File: config.mk
export PLATFORM = asap7
export DESIGN_NAME = fifo_read_ctrl
export DESIGN_NICKNAME = d
export VERILOG_FILES = /design/src/rtl/fifo_read_ctrl.sv
export SDC_FILE = /design/constraint.sdc
export NUM_CORES = 1
export LEC_CHECK = 0
export ABC_AREA = 0
export BUFFER_PORTS_ARGS = -buffer_cell BUFx2_ASAP7_75t_R
export CELL_PAD_IN_SITES_DETAIL_PLACEMENT = 1
export CELL_PAD_IN_SITES_GLOBAL_PLACEMENT = 1
export CORE_MARGIN = 1.2
export CORE_UTILIZATION = 40
export CORNER = BC
export DETAILED_ROUTE_END_ITERATION = 10
export PLACE_DENSITY_LB_ADDON = 0.1
export SETUP_SLACK_MARGIN = 10.0
export SYNTH_ARGS = -nofsm -noshare
export SYNTH_HDL_FRONTEND = slang
export SYNTH_SLANG_ARGS = --single-unit
export TNS_END_PERCENT = 10
File: constraint.sdc
# times in ps, capacitances in fF
create_clock -name clk -period 210 [get_ports clk]
set_clock_uncertainty 20 [all_clocks]
set_input_delay 42 -clock clk [delete_from_list [all_inputs] [get_ports clk]]
set_output_delay 42 -clock clk [all_outputs]
set_load 1 [all_outputs]
File: src/rtl/fifo_read_ctrl.sv
// FIFO read-side control: pop arbitration, read pointer, occupancy, flags.
// Define FIFO_ERR_STICKY_EN to hold underflow/overflow until reset.
module fifo_read_ctrl #(
    parameter int MEM_SIZE  = 4,
    parameter int WORD_SIZE = 6,
    parameter int PTR       = 3
) (
    input  logic                 clk,
    input  logic                 reset,
    input  logic                 fifo_rd,
    input  logic                 push,
    input  logic [WORD_SIZE-1:0] mem_rd_data,
    input  logic [PTR-1:0]       thr_high,
    input  logic [PTR-1:0]       thr_low,
    output logic [PTR-1:0]       rd_ptr,
    output logic                 pop,
    output logic [WORD_SIZE-1:0] data_out,
    output logic                 valid_out,
    output logic [PTR-1:0]       count,
    output logic                 fifo_full,
    output logic                 fifo_empty,
    output logic                 almost_full,
    output logic                 almost_empty,
    output logic                 underflow,
    output logic                 overflow
);

    localparam logic [PTR-1:0] FULL_CNT = PTR'(MEM_SIZE);
    localparam logic [PTR-1:0] LAST_PTR = PTR'(MEM_SIZE - 1);
    localparam logic [PTR-1:0] ONE      = PTR'(1);

    typedef enum logic [1:0] {
        INIT   = 2'd0,
        IDLE   = 2'd1,
        ACTIVE = 2'd2
    } state_t;

    state_t         state;
    logic [PTR-1:0] thr_high_lat;
    logic [PTR-1:0] thr_low_lat;
    logic [PTR-1:0] count_next;
    logic           underflow_evt;
    logic           overflow_evt;

    // Flags decode from the registered occupancy only.
    assign fifo_full    = (count == FULL_CNT);
    assign fifo_empty   = (count == '0);
    assign almost_full  = (count >= thr_high_lat);
    assign almost_empty = (count <= thr_low_lat);

    // A pop needs stored data; a same-cycle push is never bypassed.
    assign pop = fifo_rd & ~fifo_empty & (state != INIT) & ~reset;

    assign underflow_evt = fifo_rd & fifo_empty;
    assign overflow_evt  = push & fifo_full & ~pop;

    // Next occupancy: simultaneous push/pop cancel, saturate at full.
    always_comb begin
        count_next = count;
        if (push && !pop && count != FULL_CNT) begin
            count_next = count + ONE;
        end else if (pop && !push) begin
            count_next = count - ONE;
        end
    end

    // Control FSM; thresholds are captured only while in INIT.
    always_ff @(posedge clk) begin
        if (reset) begin
            state        <= INIT;
            thr_high_lat <= LAST_PTR;
            thr_low_lat  <= ONE;
        end else begin
            unique case (state)
                INIT: begin
                    thr_high_lat <= thr_high;
                    thr_low_lat  <= thr_low;
                    state        <= IDLE;
                end
                IDLE: begin
                    if (push) begin
                        state <= ACTIVE;
                    end
                end
                ACTIVE: begin
                    if (count_next == '0) begin
                        state <= IDLE;
                    end
                end
                default: state <= INIT;
            endcase
        end
    end

    // Occupancy, read pointer and registered read data.
    always_ff @(posedge clk) begin
        if (reset) begin
            count     <= '0;
            rd_ptr    <= '0;
            data_out  <= '0;
            valid_out <= 1'b0;
        end else begin
            count     <= count_next;
            valid_out <= pop;
            if (pop) begin
                data_out <= mem_rd_data;
                if (rd_ptr == LAST_PTR) begin
                    rd_ptr <= '0;
                end else begin
                    rd_ptr <= rd_ptr + ONE;
                end
            end
        end
    end

`ifdef FIFO_ERR_STICKY_EN
    // Error flags latch on the first offending event until reset.
    always_ff @(posedge clk) begin
        if (reset) begin
            underflow <= 1'b0;
            overflow  <= 1'b0;
        end else begin
            underflow <= underflow | underflow_evt;
            overflow  <= overflow | overflow_evt;
        end
    end
`else
    // Error flags pulse for one cycle after each offending event.
    always_ff @(posedge clk) begin
        if (reset) begin
            underflow <= 1'b0;
            overflow  <= 1'b0;
        end else begin
            underflow <= underflow_evt;
            overflow  <= overflow_evt;
        end
    end
`endif

    // Occupancy must stay within the physical depth.
    a_count_range: assert property (
        @(posedge clk) disable iff (reset) count <= FULL_CNT
    );

    // A pop is only ever granted against stored data.
    a_pop_nonempty: assert property (
        @(posedge clk) disable iff (reset) pop |-> !fifo_empty
    );

endmodule

==> results by group, run 1 <==
Floorplanning
  • Die area: 76.7 µm²
  • Initial Util: 0.412
  • Core area: between 30 and 40 µm²
  • FP Rows: 23
  • IO Pins: 36
  • Die height: around 9 µm
  • Die width: 8.76 µm

Timing
  • Fmax achieved: around 4200 MHz
  • Tmin final: roughly 240 ps
  • Final Slew Violations: 0
  • Worst-Margin Slew: between 30 and 40 ps
  • Final setup margin: -30.0 ps
  • Final hold violations: 0
  • # setup viols final: 4
  • Slew margin rel.: 0.898
  • RSZ-0062 raised after global routing: yes
  • Post-route clock period utilization: 1.14

Clocking
  • Clk root buf: BUFx2
  • Clock buffer count from CTS: 3
  • TritonCTS clock tree: built
  • H-tree Lvls: 1
  • Clock Latency Late Sink: approximately 36 ps
  • Clock sinks: 23
  • Worst-path clk slew: between 20 and 30 ps
  • CTS Buffer Depth: 2

Yosys
  • Mean area per synthesized cell: 0.128 µm²
  • Register area share after synthesis: 0.414
  • Yosys warns: 1
  • Synth Register Bits: 23
  • Syn Nets: between 100 and 150
  • Mapped Cells: roughly 130
  • Mapped Area: 16.2 µm²
  • Post-synth cell types: 30

Power
  • Sw frac: 0.270
  • Combinational share of power: 0.272
  • Internal power: just under 300 µW
  • Power density cells: roughly 18,000 nW/µm²
  • Leakage: 15.9 nW
  • Clk pwr share: 0.261
  • Peak supply drop: approximately 5 mV
  • PnR Total Power: a little over 400 µW
  • Psw: ~110 µW
  • Reg power frac: 0.467

Global route
  • Vias in the first global route: ~1,300
  • Total grt overflow: 0
  • Pin count of the biggest net entering global routing: 15
  • First-pass GRT wire length: 559 µm
  • GRT Total Usage: 0.0565

Routing
  • Number of DRC markers in iteration 0: 9
  • DRC: 0
  • DR WL/cell: approximately 1.5 µm
  • Post-Route WL: around 340 µm
  • Antenna-violating nets left: 0
  • Pre-Repair DR Iteration Count: 2
  • DR vias/cell: ~5.4
  • Via count: about 1,200

Setup path
  • CP Capture Point: almost_full
  • Max stage delay on crit path: ~55 ps
  • Critical path's most frequent cell: MAJx2
  • CP arrival: roughly 180 ps
  • Critical Path End Type: output pin
  • Worst path cell trace: INVx2 > OR2x2 > MAJx2 > MAJx2 > BUFx2
  • Critical path class: reg -> out
  • Critical Path RT: ~150 ps
  • R2r endpoint: rd_ptr[1]$_SDFFE_PP0P_
  • Worst-path fanout max: 6
  • Reg2reg setup slack: 3 ps
  • Reg-to-reg critical path startpoint: count[0]$_SDFF_PP0_
  • Slowest cell on crit path: DFFHQNx2
  • R2R depth: 8
  • CP Launch Type: flip-flop
  • CP startpoint: count[0]$_SDFF_PP0_

Cells and area
  • Fillers: just over 300
  • Share of post-route cells with drive strength above 1: 0.576
  • Finished Cell Area: roughly 22 µm²
  • Storage element area: 6.72 µm²
  • Layout overhead on the synthesized area: 37.0%
  • Antenna Cells: 0
  • Multi-input gate area: 7.81 µm²
  • Fin nets: between 150 and 200

Run
  • Max cap viols: 0

Placed design
  • Placer Congestion: about 0.49
  • Hpwl dp: about 280 µm
  • Cell Area, Placed: between 20 and 25 µm²
  • Port Buf Inserts: 35
  • Place WS: -1.28 ps

Run status
  • Failing checks: negative setup slack
  • Status: finished, violations left

Min path
  • Hold crit path type: in -> reg
worst min-delay path by stage:
stage	slack [ps]	end	cells past startpoint	start
finish	0.9	overflow$_SDFF_PP0_	2	push
global route	0.5	overflow$_SDFF_PP0_	2	push
CTS	1	overflow$_SDFF_PP0_	2	push
detailed placement	27	thr_high_lat[1]$_SDFFE_PP1P_	2	thr_high_lat[1]$_SDFFE_PP1P_
global placement	26	thr_low_lat[0]$_SDFFE_PP1P_	2	thr_low_lat[0]$_SDFFE_PP1P_
floorplan	21	underflow$_SDFF_PP0_	1	fifo_rd
critical path, delay by kind of cell, from the launching register on:
family / cells / cell delay [ps]
AND/OR/NAND/NOR: 1 / 20
flip-flops: 1 / 55
buffers and inverters: 2 / 27
adder cells (fa/ha/maj): 2 / 38
synth_stat cells, drive strengths merged:
cell type  instances  area (µm²)
AND4               2       0.204
DFFHQN            23        6.71
AND3               4       0.350
INV               24        1.11
AND5               1       0.117
AO21               5       0.437
NAND3              1       0.292
OAI21              1       0.117
OA211             11        1.28
AOI211             1       0.175
MAJ                3       0.394
BUF                7       0.714
NOR2               2       0.175
OA31               1       0.219
XNOR2              3       0.496
AND2               5       0.437
OR5                1       0.117
AO32               1       0.117
OR3                2       0.175
OR4                2       0.204
OR2               12        1.05
NAND2             11       0.962
OA21               2       0.204
AO22               1       0.131
power groups by stage:
stage          clock network [mW]  registers, mW  logic (mW)
6_report                    0.105          0.188       0.110
5_1_grt                     0.111          0.189       0.116
4_1_cts                     0.106          0.189       0.108
3_5_place_dp                    0          0.194       0.101
3_3_place_gp                    0          0.194       0.101
2_1_floorplan                   0          0.192      0.0707
timing repair:
| action | 4_1_cts | 5_1_grt |
|---|---|---|
| gates resized for setup | 16 | 5 |
| pin swaps | 7 | 4 |
| hold endpoints to repair | 1 | 0 |
| setup buffers | 2 | 0 |
| endpoints found under the setup margin | 16 | 12 |
| gates cloned | 0 | 0 |
| hold buffers | 1 | 0 |
final cells by class:
type | instances | area share
Multi-Input combinational cell | 72 | 0.352
Sequential cell | 23 | 0.303
Timing Repair Buffer | 54 | 0.210
Tap cell | 46 | 0.0605
Inverter | 24 | 0.0533
Clock buffer | 4 | 0.0204
stage by stage:
| stage | util | std cells | hold slack [ps] | TNS [ps] |
|---|---|---|---|---|
| 6_report | 0.565 | 223 | 0.932 | -93.7 |
| 5_1_grt | 0.565 | 223 | 0.458 | -123 |
| 4_1_cts | 0.560 | 223 | 1.25 | -96.3 |
| 3_5_place_dp | 0.531 | 216 | 27.3 | -1.38 |
| 3_3_place_gp | 0.531 | 216 | 26.4 | 0 |
| 2_1_floorplan | - | 126 | 21.5 | 0 |
logic make-up after synthesis:
family | Yosys count | share of synthesized area
buf+inv | 31 | 0.113
flops | 23 | 0.414
simple gates | 43 | 0.252
xor+xnor | 3 | 0.0306
fa+ha+maj | 3 | 0.0243
compound gates | 23 | 0.166
placed cells by master, fill, tap and decap left out, drive strengths merged:
cell    synthesis  routed
AOI211          1       1
AND2            5       5
MAJ             3       3
OAI21           1       1
INV            24      24
AO32            1       1
AO21            5       5
OA31            1       1
AND3            4       4
OR4             2       2
OA21            2       2
OR5             1       1
NOR2            2       2
BUF             7      58
XNOR2           3       3
NAND2          11      11
AND4            2       2
AND5            1       1
AO22            1       1
NAND3           1       1
DFFHQN         23      23
OR3             2       2
OR2            12      12
OA211          11      11
sequential cells by signal, summed over array words and instances, names as in the netlist:
name,cells
data_out,6
count,3
rd_ptr,3
thr_high_lat,3
thr_low_lat,3
state,2
overflow,1
underflow,1
valid_out,1
layer usage:
layer  vias up  track usage  wire length, µm
M7           -            0                0
M6           0            0                0
M5           0       0.0278               22
M4          25       0.0213               25
M3          56        0.107              151
M2         622        0.121              141
M1         508            -                -
Note: power is estimated with default switching activity, not from simulation.
==> run 2, diff against run 1 <==
--- a/config.mk
+++ b/config.mk
@@ -6,13 +6,13 @@
 export NUM_CORES = 1
 export LEC_CHECK = 0
 export ABC_AREA = 0
-export BUFFER_PORTS_ARGS = -buffer_cell BUFx2_ASAP7_75t_R
 export CELL_PAD_IN_SITES_DETAIL_PLACEMENT = 1
 export CELL_PAD_IN_SITES_GLOBAL_PLACEMENT = 1
 export CORE_MARGIN = 1.2
-export CORE_UTILIZATION = 40
+export CORE_UTILIZATION = 47
 export CORNER = BC
 export DETAILED_ROUTE_END_ITERATION = 10
+export DONT_BUFFER_PORTS = 1
 export PLACE_DENSITY_LB_ADDON = 0.1
 export SETUP_SLACK_MARGIN = 10.0
 export SYNTH_ARGS = -nofsm -noshare
==> constraint.sdc (replaced) <==
# times in ps, capacitances in fF
create_clock -name clk -period 250 [get_ports clk]
set_clock_uncertainty 20 [all_clocks]
set_input_delay 50 -clock clk [delete_from_list [all_inputs] [get_ports clk]]
set_output_delay 50 -clock clk [all_outputs]
set_load 1 [all_outputs]
==> run 2 against run 1 <==
Compared with the run above:
- the flow now finishes without violations
- critical path depth did not move
- sequential power shrank 16%
- core utilization increased by 0.53 points
- setup slack improved by 46 ps
- sequential cell count did not move
- die area down 11%
- count of clock-buffer cells in the layout is the same
- total power shrank 22%
- non-clock buffer count shrank 36
- first-iteration DRC count increased to 4.4 times the previous value
- via count fell by 9.9%
- critical endpoint is now pop
- largest cell class unchanged
- largest power group unchanged
- highest routed layer unchanged
==> results by group, run 2 (synthesis results as in run 1) <==
Cells and area
  • Layout overhead on the synthesized area: 15.5% (was 37.0%)
  • Storage element area: 6.71 µm² (was 6.72 µm²)
  • Top reg by flops: data_out (unchanged)
  • Share of post-route cells with drive strength above 1: 0.454 (was 0.576)
  • Fillers: 253 (was 302)
  • Multi-input gate area: 7.67 µm² (was 7.81 µm²)
  • Antenna Cells: 0 (unchanged)
  • Number of flip-flops under the largest register name: 6 (unchanged)
  • Core Util, Final: 0.571 (was 0.565)
  • Most frequent cells in the layout: 23 x DFFHQNx1, 20 x INVx1, 12 x OR2x2 (was 35 x BUFx2, 22 x DFFHQNx1, 20 x INVx1, 15 x BUFx3)
  • Leading cell type in the layout, fill and taps excluded: DFFHQNx1 (was BUFx2)
  • Finished Cell Area: 18.7 µm² (was 22.2 µm²)
  • Fin nets: 158 (was 194)

Placed design
  • Port Buf Inserts: 0 (was 35)
  • Placer Congestion: 0.470 (was 0.492)
  • Cell Area, Placed: 17.1 µm² (was 20.8 µm²)
  • Hpwl dp: 240 µm (was 277 µm)

Setup path
  • Reg-to-reg critical path startpoint: count[1]$_SDFF_PP0_ (was count[0]$_SDFF_PP0_)
  • R2r endpoint: count[0]$_SDFF_PP0_ (was rd_ptr[1]$_SDFFE_PP0P_)
  • Max stage delay on crit path: 42 ps (was 55 ps)
  • Critical path class: reg -> out (unchanged)
  • Critical Path End Type: output pin (unchanged)
  • Worst path top cell family by delay: simple AND/OR/NAND/NOR gates (was flip-flops)
  • CP Launch Type: flip-flop (unchanged)
  • Worst-path fanout max: 7 (was 6)
  • Critical Path RT: 180 ps (was 148 ps)
  • Slowest cell on crit path: DFFHQNx1 (was DFFHQNx2)
  • Worst path cell trace: BUFx3 > NAND3x2 > INVx4 > OR4x2 > INVx2 (was INVx2 > OR2x2 > MAJx2 > MAJx2 > BUFx2)
  • Reg2reg setup slack: 34 ps (was 3 ps)
  • CP arrival: 164 ps (was 178 ps)
  • Bufs and invs on worst path: 3 (was 2)
  • R2R depth: 8 (unchanged)

Timing
  • # setup viols final: 0 (was 4)
  • Worst-Margin Slew: 34.8 ps (was 32.6 ps)
  • Fmax achieved: 4270 MHz
  • Setup TNS: 0 ps (was -93.7 ps)
  • Hold Slack: 2.68 ps (was 0.932 ps)
  • RSZ-0062 raised after global routing: yes (unchanged)
  • Final hold violations: 0 (unchanged)
  • Post-route clock period utilization: 0.937
  • Final Slew Violations: 0 (unchanged)
  • Tmin final: 234 ps
  • Slew margin rel.: 0.891 (was 0.898)

Clocking
  • Clock buffer count from CTS: 3 (unchanged)
  • Worst-path clk slew: 29 ps (was 30 ps)
  • CTS Buffer Depth: 2 (unchanged)
  • Clock Latency Late Sink: 35 ps (was 36 ps)
  • Clock sinks: 23 (unchanged)
  • TritonCTS clock tree: built (unchanged)
  • H-tree Lvls: 1 (unchanged)
  • Clk root buf: BUFx2 (unchanged)

Floorplanning
  • IO Pins: 36 (unchanged)
  • Core area: 32.8 µm² (was 39.2 µm²)
  • Die area: 68.4 µm² (was 76.7 µm²)
  • FP Rows: 21 (was 23)
  • Initial Util: 0.494 (was 0.412)
  • Die height: 8.27 µm (was 8.76 µm)
  • Die width: 8.27 µm (was 8.76 µm)

Min path
  • Worst-case hold path end point: overflow$_SDFF_PP0_ (unchanged)
  • Worst Hold Path Cells: 2 (unchanged)
  • Hold Path Origin: push (unchanged)
  • Hold crit path type: in -> reg (unchanged)

Power
  • Peak supply drop: 9.02 mV (was 4.91 mV)
  • Leakage: 12.2 nW (was 15.9 nW)
  • Power density cells: 16,900 nW/µm² (was 18,200 nW/µm²)

Routing
  • DRC: 0 (unchanged)
  • DR WL/cell: 1.73 µm (was 1.52 µm)
  • DR vias/cell: 5.96 (was 5.43)
  • Via count: 1,091 (was 1,211)
  • Number of DRC markers in iteration 0: 40 (was 9)
  • Antenna-violating nets left: 0 (unchanged)
  • Pre-Repair DR Iteration Count: 2 (unchanged)
  • Post-Route WL: 316 µm (was 340 µm)

Global route
  • GRT Total Usage: 0.0582 (was 0.0565)
  • Vias in the first global route: 1,046 (was 1,264)
  • Total grt overflow: 0 (unchanged)
  • Pin count of the biggest net entering global routing: 14 (was 15)
  • First-pass GRT wire length: 498 µm (was 559 µm)

Run status
  • Status: finished clean (was finished, violations left)

Run
  • Max cap viols: 0 (unchanged)
[run 2: how the worst max path moves through the flow]
stage | slack, ps | startpoint | depth (start not counted) | to
after floorplan | 43 | count[2]$_SDFF_PP0_ | 6 | pop
after global placement | 32 | count[2]$_SDFF_PP0_ | 6 | count[0]$_SDFF_PP0_
after detailed placement | 29 | state[0]$_SDFFE_PP0P_ | 5 | count[0]$_SDFF_PP0_
after CTS | 0.7 | count[0]$_SDFF_PP0_ | 5 | almost_full
final | 16 | count[1]$_SDFF_PP0_ | 5 | pop
after global routing | 9 | count[1]$_SDFF_PP0_ | 5 | pop
[run 2: per-stage QoR]
step	power (mW)	std cells	setup slack (ps)
floorplan	0.221	126	43.4
global placement	0.224	166	32.1
detailed placement	0.225	166	28.8
CTS	0.312	176	0.697
global route	0.325	183	8.60
finish	0.316	183	15.8
[run 2: where the power goes]
part | total (mW) | internal (mW) | switching, mW
Clock | 0.0865 | 0.0435 | 0.0430
Sequential | 0.157 | 0.151 | 0.00570
Combinational | 0.0724 | 0.0373 | 0.0351
[run 2: area by class of cell]
cell class,instances,area share
clock buffers,4,0.0242
inverters,24,0.0624
multi-input cells,72,0.410
flip-flops and latches,23,0.359
well taps,42,0.0655
repair buffers,18,0.0788
[run 2: timing repair]
item / 4_1_cts / 5_1_grt
gates cloned: 0 / 0
endpoints found under the hold margin: 6 / 3
endpoints found under the setup margin: 3 / 2
resized for setup: 5 / 0
hold buffers: 4 / 3
pin swaps: 1 / 0
setup buffers: 2 / 4
[run 2: routing by layer]
layer	vias to the layer above	track usage	wire [µm]
M6	0	0	0
M7	-	0	0
M4	25	0.0268	27
M3	62	0.105	141
M5	0	0.0310	22
M2	568	0.124	125
M1	436	-	-
==> run 3, diff against run 2 <==
--- a/config.mk
+++ b/config.mk
@@ -8,8 +8,9 @@
 export ABC_AREA = 0
 export CELL_PAD_IN_SITES_DETAIL_PLACEMENT = 1
 export CELL_PAD_IN_SITES_GLOBAL_PLACEMENT = 1
+export CORE_ASPECT_RATIO = 1.25
 export CORE_MARGIN = 1.2
-export CORE_UTILIZATION = 47
+export CORE_UTILIZATION = 42
 export CORNER = BC
 export DETAILED_ROUTE_END_ITERATION = 10
 export DONT_BUFFER_PORTS = 1
==> constraint.sdc (replaced) <==
# times in ps, capacitances in fF
create_clock -name clk -period 200 [get_ports clk]
set_clock_uncertainty 20 [all_clocks]
set_input_delay 40 -clock clk [delete_from_list [all_inputs] [get_ports clk]]
set_output_delay 40 -clock clk [all_outputs]
set_load 1 [all_outputs]
==> run 3 against run 2 <==
Compared with the run above:
- the run now ends with negative setup slack unresolved
- combinational power is 49% higher
- count of clock-buffer cells in the layout stayed put
- register-to-register slack lost 43 ps
- via count is 4.5% higher
- cell area rose by 9.0%
- highest routed layer unchanged
- final cell count is 11% higher
- setup slack worse by 44 ps
- global-route usage is 0.057 points higher
- die area grew 8.6%
==> results by group, run 3 (synthesis results as in run 1) <==
Run status
  • Status: finished, violations left (was finished clean)
  • Failing checks: negative setup slack

Cells and area
  • Share of post-route cells with drive strength above 1: 0.536 (was 0.454)
  • Number of flip-flops under the largest register name: 6 (unchanged)
  • Most frequent cells in the layout: 21 x DFFHQNx1, 18 x INVx1, 15 x BUFx2, 12 x OR2x2, 12 x BUFx3 (was 23 x DFFHQNx1, 20 x INVx1, 12 x OR2x2)
  • Top reg by flops: data_out (unchanged)
  • Leading cell type in the layout, fill and taps excluded: DFFHQNx1 (unchanged)
  • Antenna Cells: 0 (unchanged)
  • Finished Cell Area: 20.4 µm² (was 18.7 µm²)
  • Core Util, Final: 0.548 (was 0.571)
  • Final cell count without fillers: 203 (was 183)
  • Layout overhead on the synthesized area: 25.9% (was 15.5%)
  • Fin nets: 170 (was 158)

Power
  • Peak supply drop: 7.30 mV (was 9.02 mV)
  • Leakage: 14.1 nW (was 12.2 nW)
  • PnR Total Power: 384 µW (was 316 µW)
  • Power density cells: 18,800 nW/µm² (was 16,900 nW/µm²)

Floorplanning
  • IO Pins: 36 (unchanged)
  • Core area: 37.2 µm² (was 32.8 µm²)
  • Die width: 7.95 µm (was 8.27 µm)
  • Initial Util: 0.435 (was 0.494)
  • FP Rows: 25 (was 21)
  • Die height: 9.34 µm (was 8.27 µm)
  • Die area: 74.3 µm² (was 68.4 µm²)

Setup path
  • Reg-to-reg critical path startpoint: count[0]$_SDFF_PP0_ (was count[1]$_SDFF_PP0_)
  • CP arrival: 168 ps (was 164 ps)
  • Worst-path fanout max: 7 (unchanged)
  • Worst path cell trace: NAND3x2 > INVx4 > OR4x1 > BUFx3 > INVx4 (was BUFx3 > NAND3x2 > INVx4 > OR4x2 > INVx2)
  • Critical path class: reg -> out (unchanged)
  • CP Capture Point: pop (unchanged)
  • Slowest cell on crit path: DFFHQNx2 (was DFFHQNx1)
  • Max stage delay on crit path: 53 ps (was 42 ps)
  • CP Launch Type: flip-flop (unchanged)
  • Critical Path RT: 140 ps (was 180 ps)
  • R2R depth: 8 (unchanged)
  • Reg2reg setup slack: -9 ps (was 34 ps)
  • CP startpoint: count[0]$_SDFF_PP0_ (was count[1]$_SDFF_PP0_)
  • Critical Path End Type: output pin (unchanged)
  • R2r endpoint: count[0]$_SDFF_PP0_ (unchanged)
  • Critical path's most frequent cell: INVx4

Global route
  • Vias in the first global route: 1,155 (was 1,046)
  • Total grt overflow: 0 (unchanged)
  • Pin count of the biggest net entering global routing: 15 (was 14)
  • GRT Total Usage: 0.0588 (was 0.0582)
  • First-pass GRT wire length: 553 µm (was 498 µm)

Timing
  • Final setup margin: -27.8 ps (was 15.8 ps)
  • Worst-Margin Slew: 31.9 ps (was 34.8 ps)
  • Slew margin rel.: 0.900 (was 0.891)
  • # setup viols final: 13 (was 0)
  • RSZ-0062 raised after global routing: yes (unchanged)
  • Fmax achieved: between 4000 and 5000 MHz
  • Post-route clock period utilization: 1.14
  • Tmin final: about 230 ps
  • Final Slew Violations: 0 (unchanged)
  • Final hold violations: 0 (unchanged)

Min path
  • Hold crit path type: in -> reg (unchanged)
  • Worst Hold Path Cells: 2 (unchanged)

Routing
  • Via count: 1,140 (was 1,091)
  • WL M4: 36 µm (was 27 µm)
  • Post-Route WL: 340 µm (was 316 µm)
  • Antenna-violating nets left: 0 (unchanged)
  • Pre-Repair DR Iteration Count: 2 (unchanged)
  • DR vias/cell: 5.62 (was 5.96)
  • DR WL/cell: 1.67 µm (was 1.73 µm)
  • DRT M2 WL: 113 µm (was 125 µm)
  • DRC: 0 (unchanged)
  • Number of DRC markers in iteration 0: 14 (was 40)
  • Routed wl M3: 171 µm (was 141 µm)

Clocking
  • Clock Latency Late Sink: 36 ps (was 35 ps)
  • H-tree Lvls: 1 (unchanged)
  • Clock sinks: 23 (unchanged)
  • Worst-path clk slew: 28 ps (was 29 ps)
  • TritonCTS clock tree: built (unchanged)
  • CTS Buffer Depth: 2 (unchanged)
  • Clk root buf: BUFx2 (unchanged)
  • Clock buffer count from CTS: 3 (unchanged)

Placed design
  • Placer Congestion: 0.460 (was 0.470)
  • Placed cells: 182 (was 166)
  • Port Buf Inserts: 0 (unchanged)
  • Place WS: 0.135 ps (was 28.8 ps)
  • Cell Area, Placed: 18.2 µm² (was 17.1 µm²)
  • Hpwl dp: 255 µm (was 240 µm)

Run
  • Max cap viols: 0 (unchanged)
run 3: critical path: cells and delay by family (launching register included):
family	cells	cell delay (ps)
buffers and inverters	3	31
flip-flops	1	53
AND/OR/NAND/NOR	2	47
run 3: final cells by class:
class / instances / area, µm²
multi-input combinational: 72 / 7.79
sequential: 23 / 6.74
timing repair buffer: 30 / 2.84
clock buffer: 4 / 0.292
fill: 279 / 16.8
tap: 50 / 1.46
inverter: 24 / 1.27
run 3: worst min path at each step:
stage                from                     endpoint
6_report       thr_low[1]  thr_low_lat[1]$_SDFFE_PP0P_
3_5_place_dp      fifo_rd         underflow$_SDFF_PP0_
3_3_place_gp      fifo_rd         underflow$_SDFF_PP0_
4_1_cts        thr_low[1]  thr_low_lat[1]$_SDFFE_PP0P_
2_1_floorplan     fifo_rd         underflow$_SDFF_PP0_
5_1_grt        thr_low[1]  thr_low_lat[1]$_SDFFE_PP0P_
run 3: per-stage QoR:
stage,hold slack [ps],setup TNS (ps)
finish,3.20,-109
global route,1.97,-207
global placement,20.4,0
floorplan,19.5,0
CTS,1.60,-79.5
detailed placement,20.3,0
run 3: per-layer routing:
metal	share of wire	track usage	vias up
M7	0	0	-
M6	0	0	0
M5	0.053	0.0245	0
M4	0.11	0.0261	18
M3	0.50	0.124	53
M2	0.33	0.110	609
M1	-	-	460
run 3: timing repair:
action | CTS | global route
gates resized for setup | 12 | 10
pin swaps | 7 | 8
hold buffers | 10 | 1
endpoints found under the hold margin | 10 | 1
setup endpoints to repair | 16 | 19
setup buffers | 4 | 2
run 3: power breakdown:
| part | switching, mW | internal, mW |
|---|---|---|
| combinational | 0.0486 | 0.0599 |
| clock | 0.0513 | 0.0269 |
| sequential | 0.00832 | 0.189 |
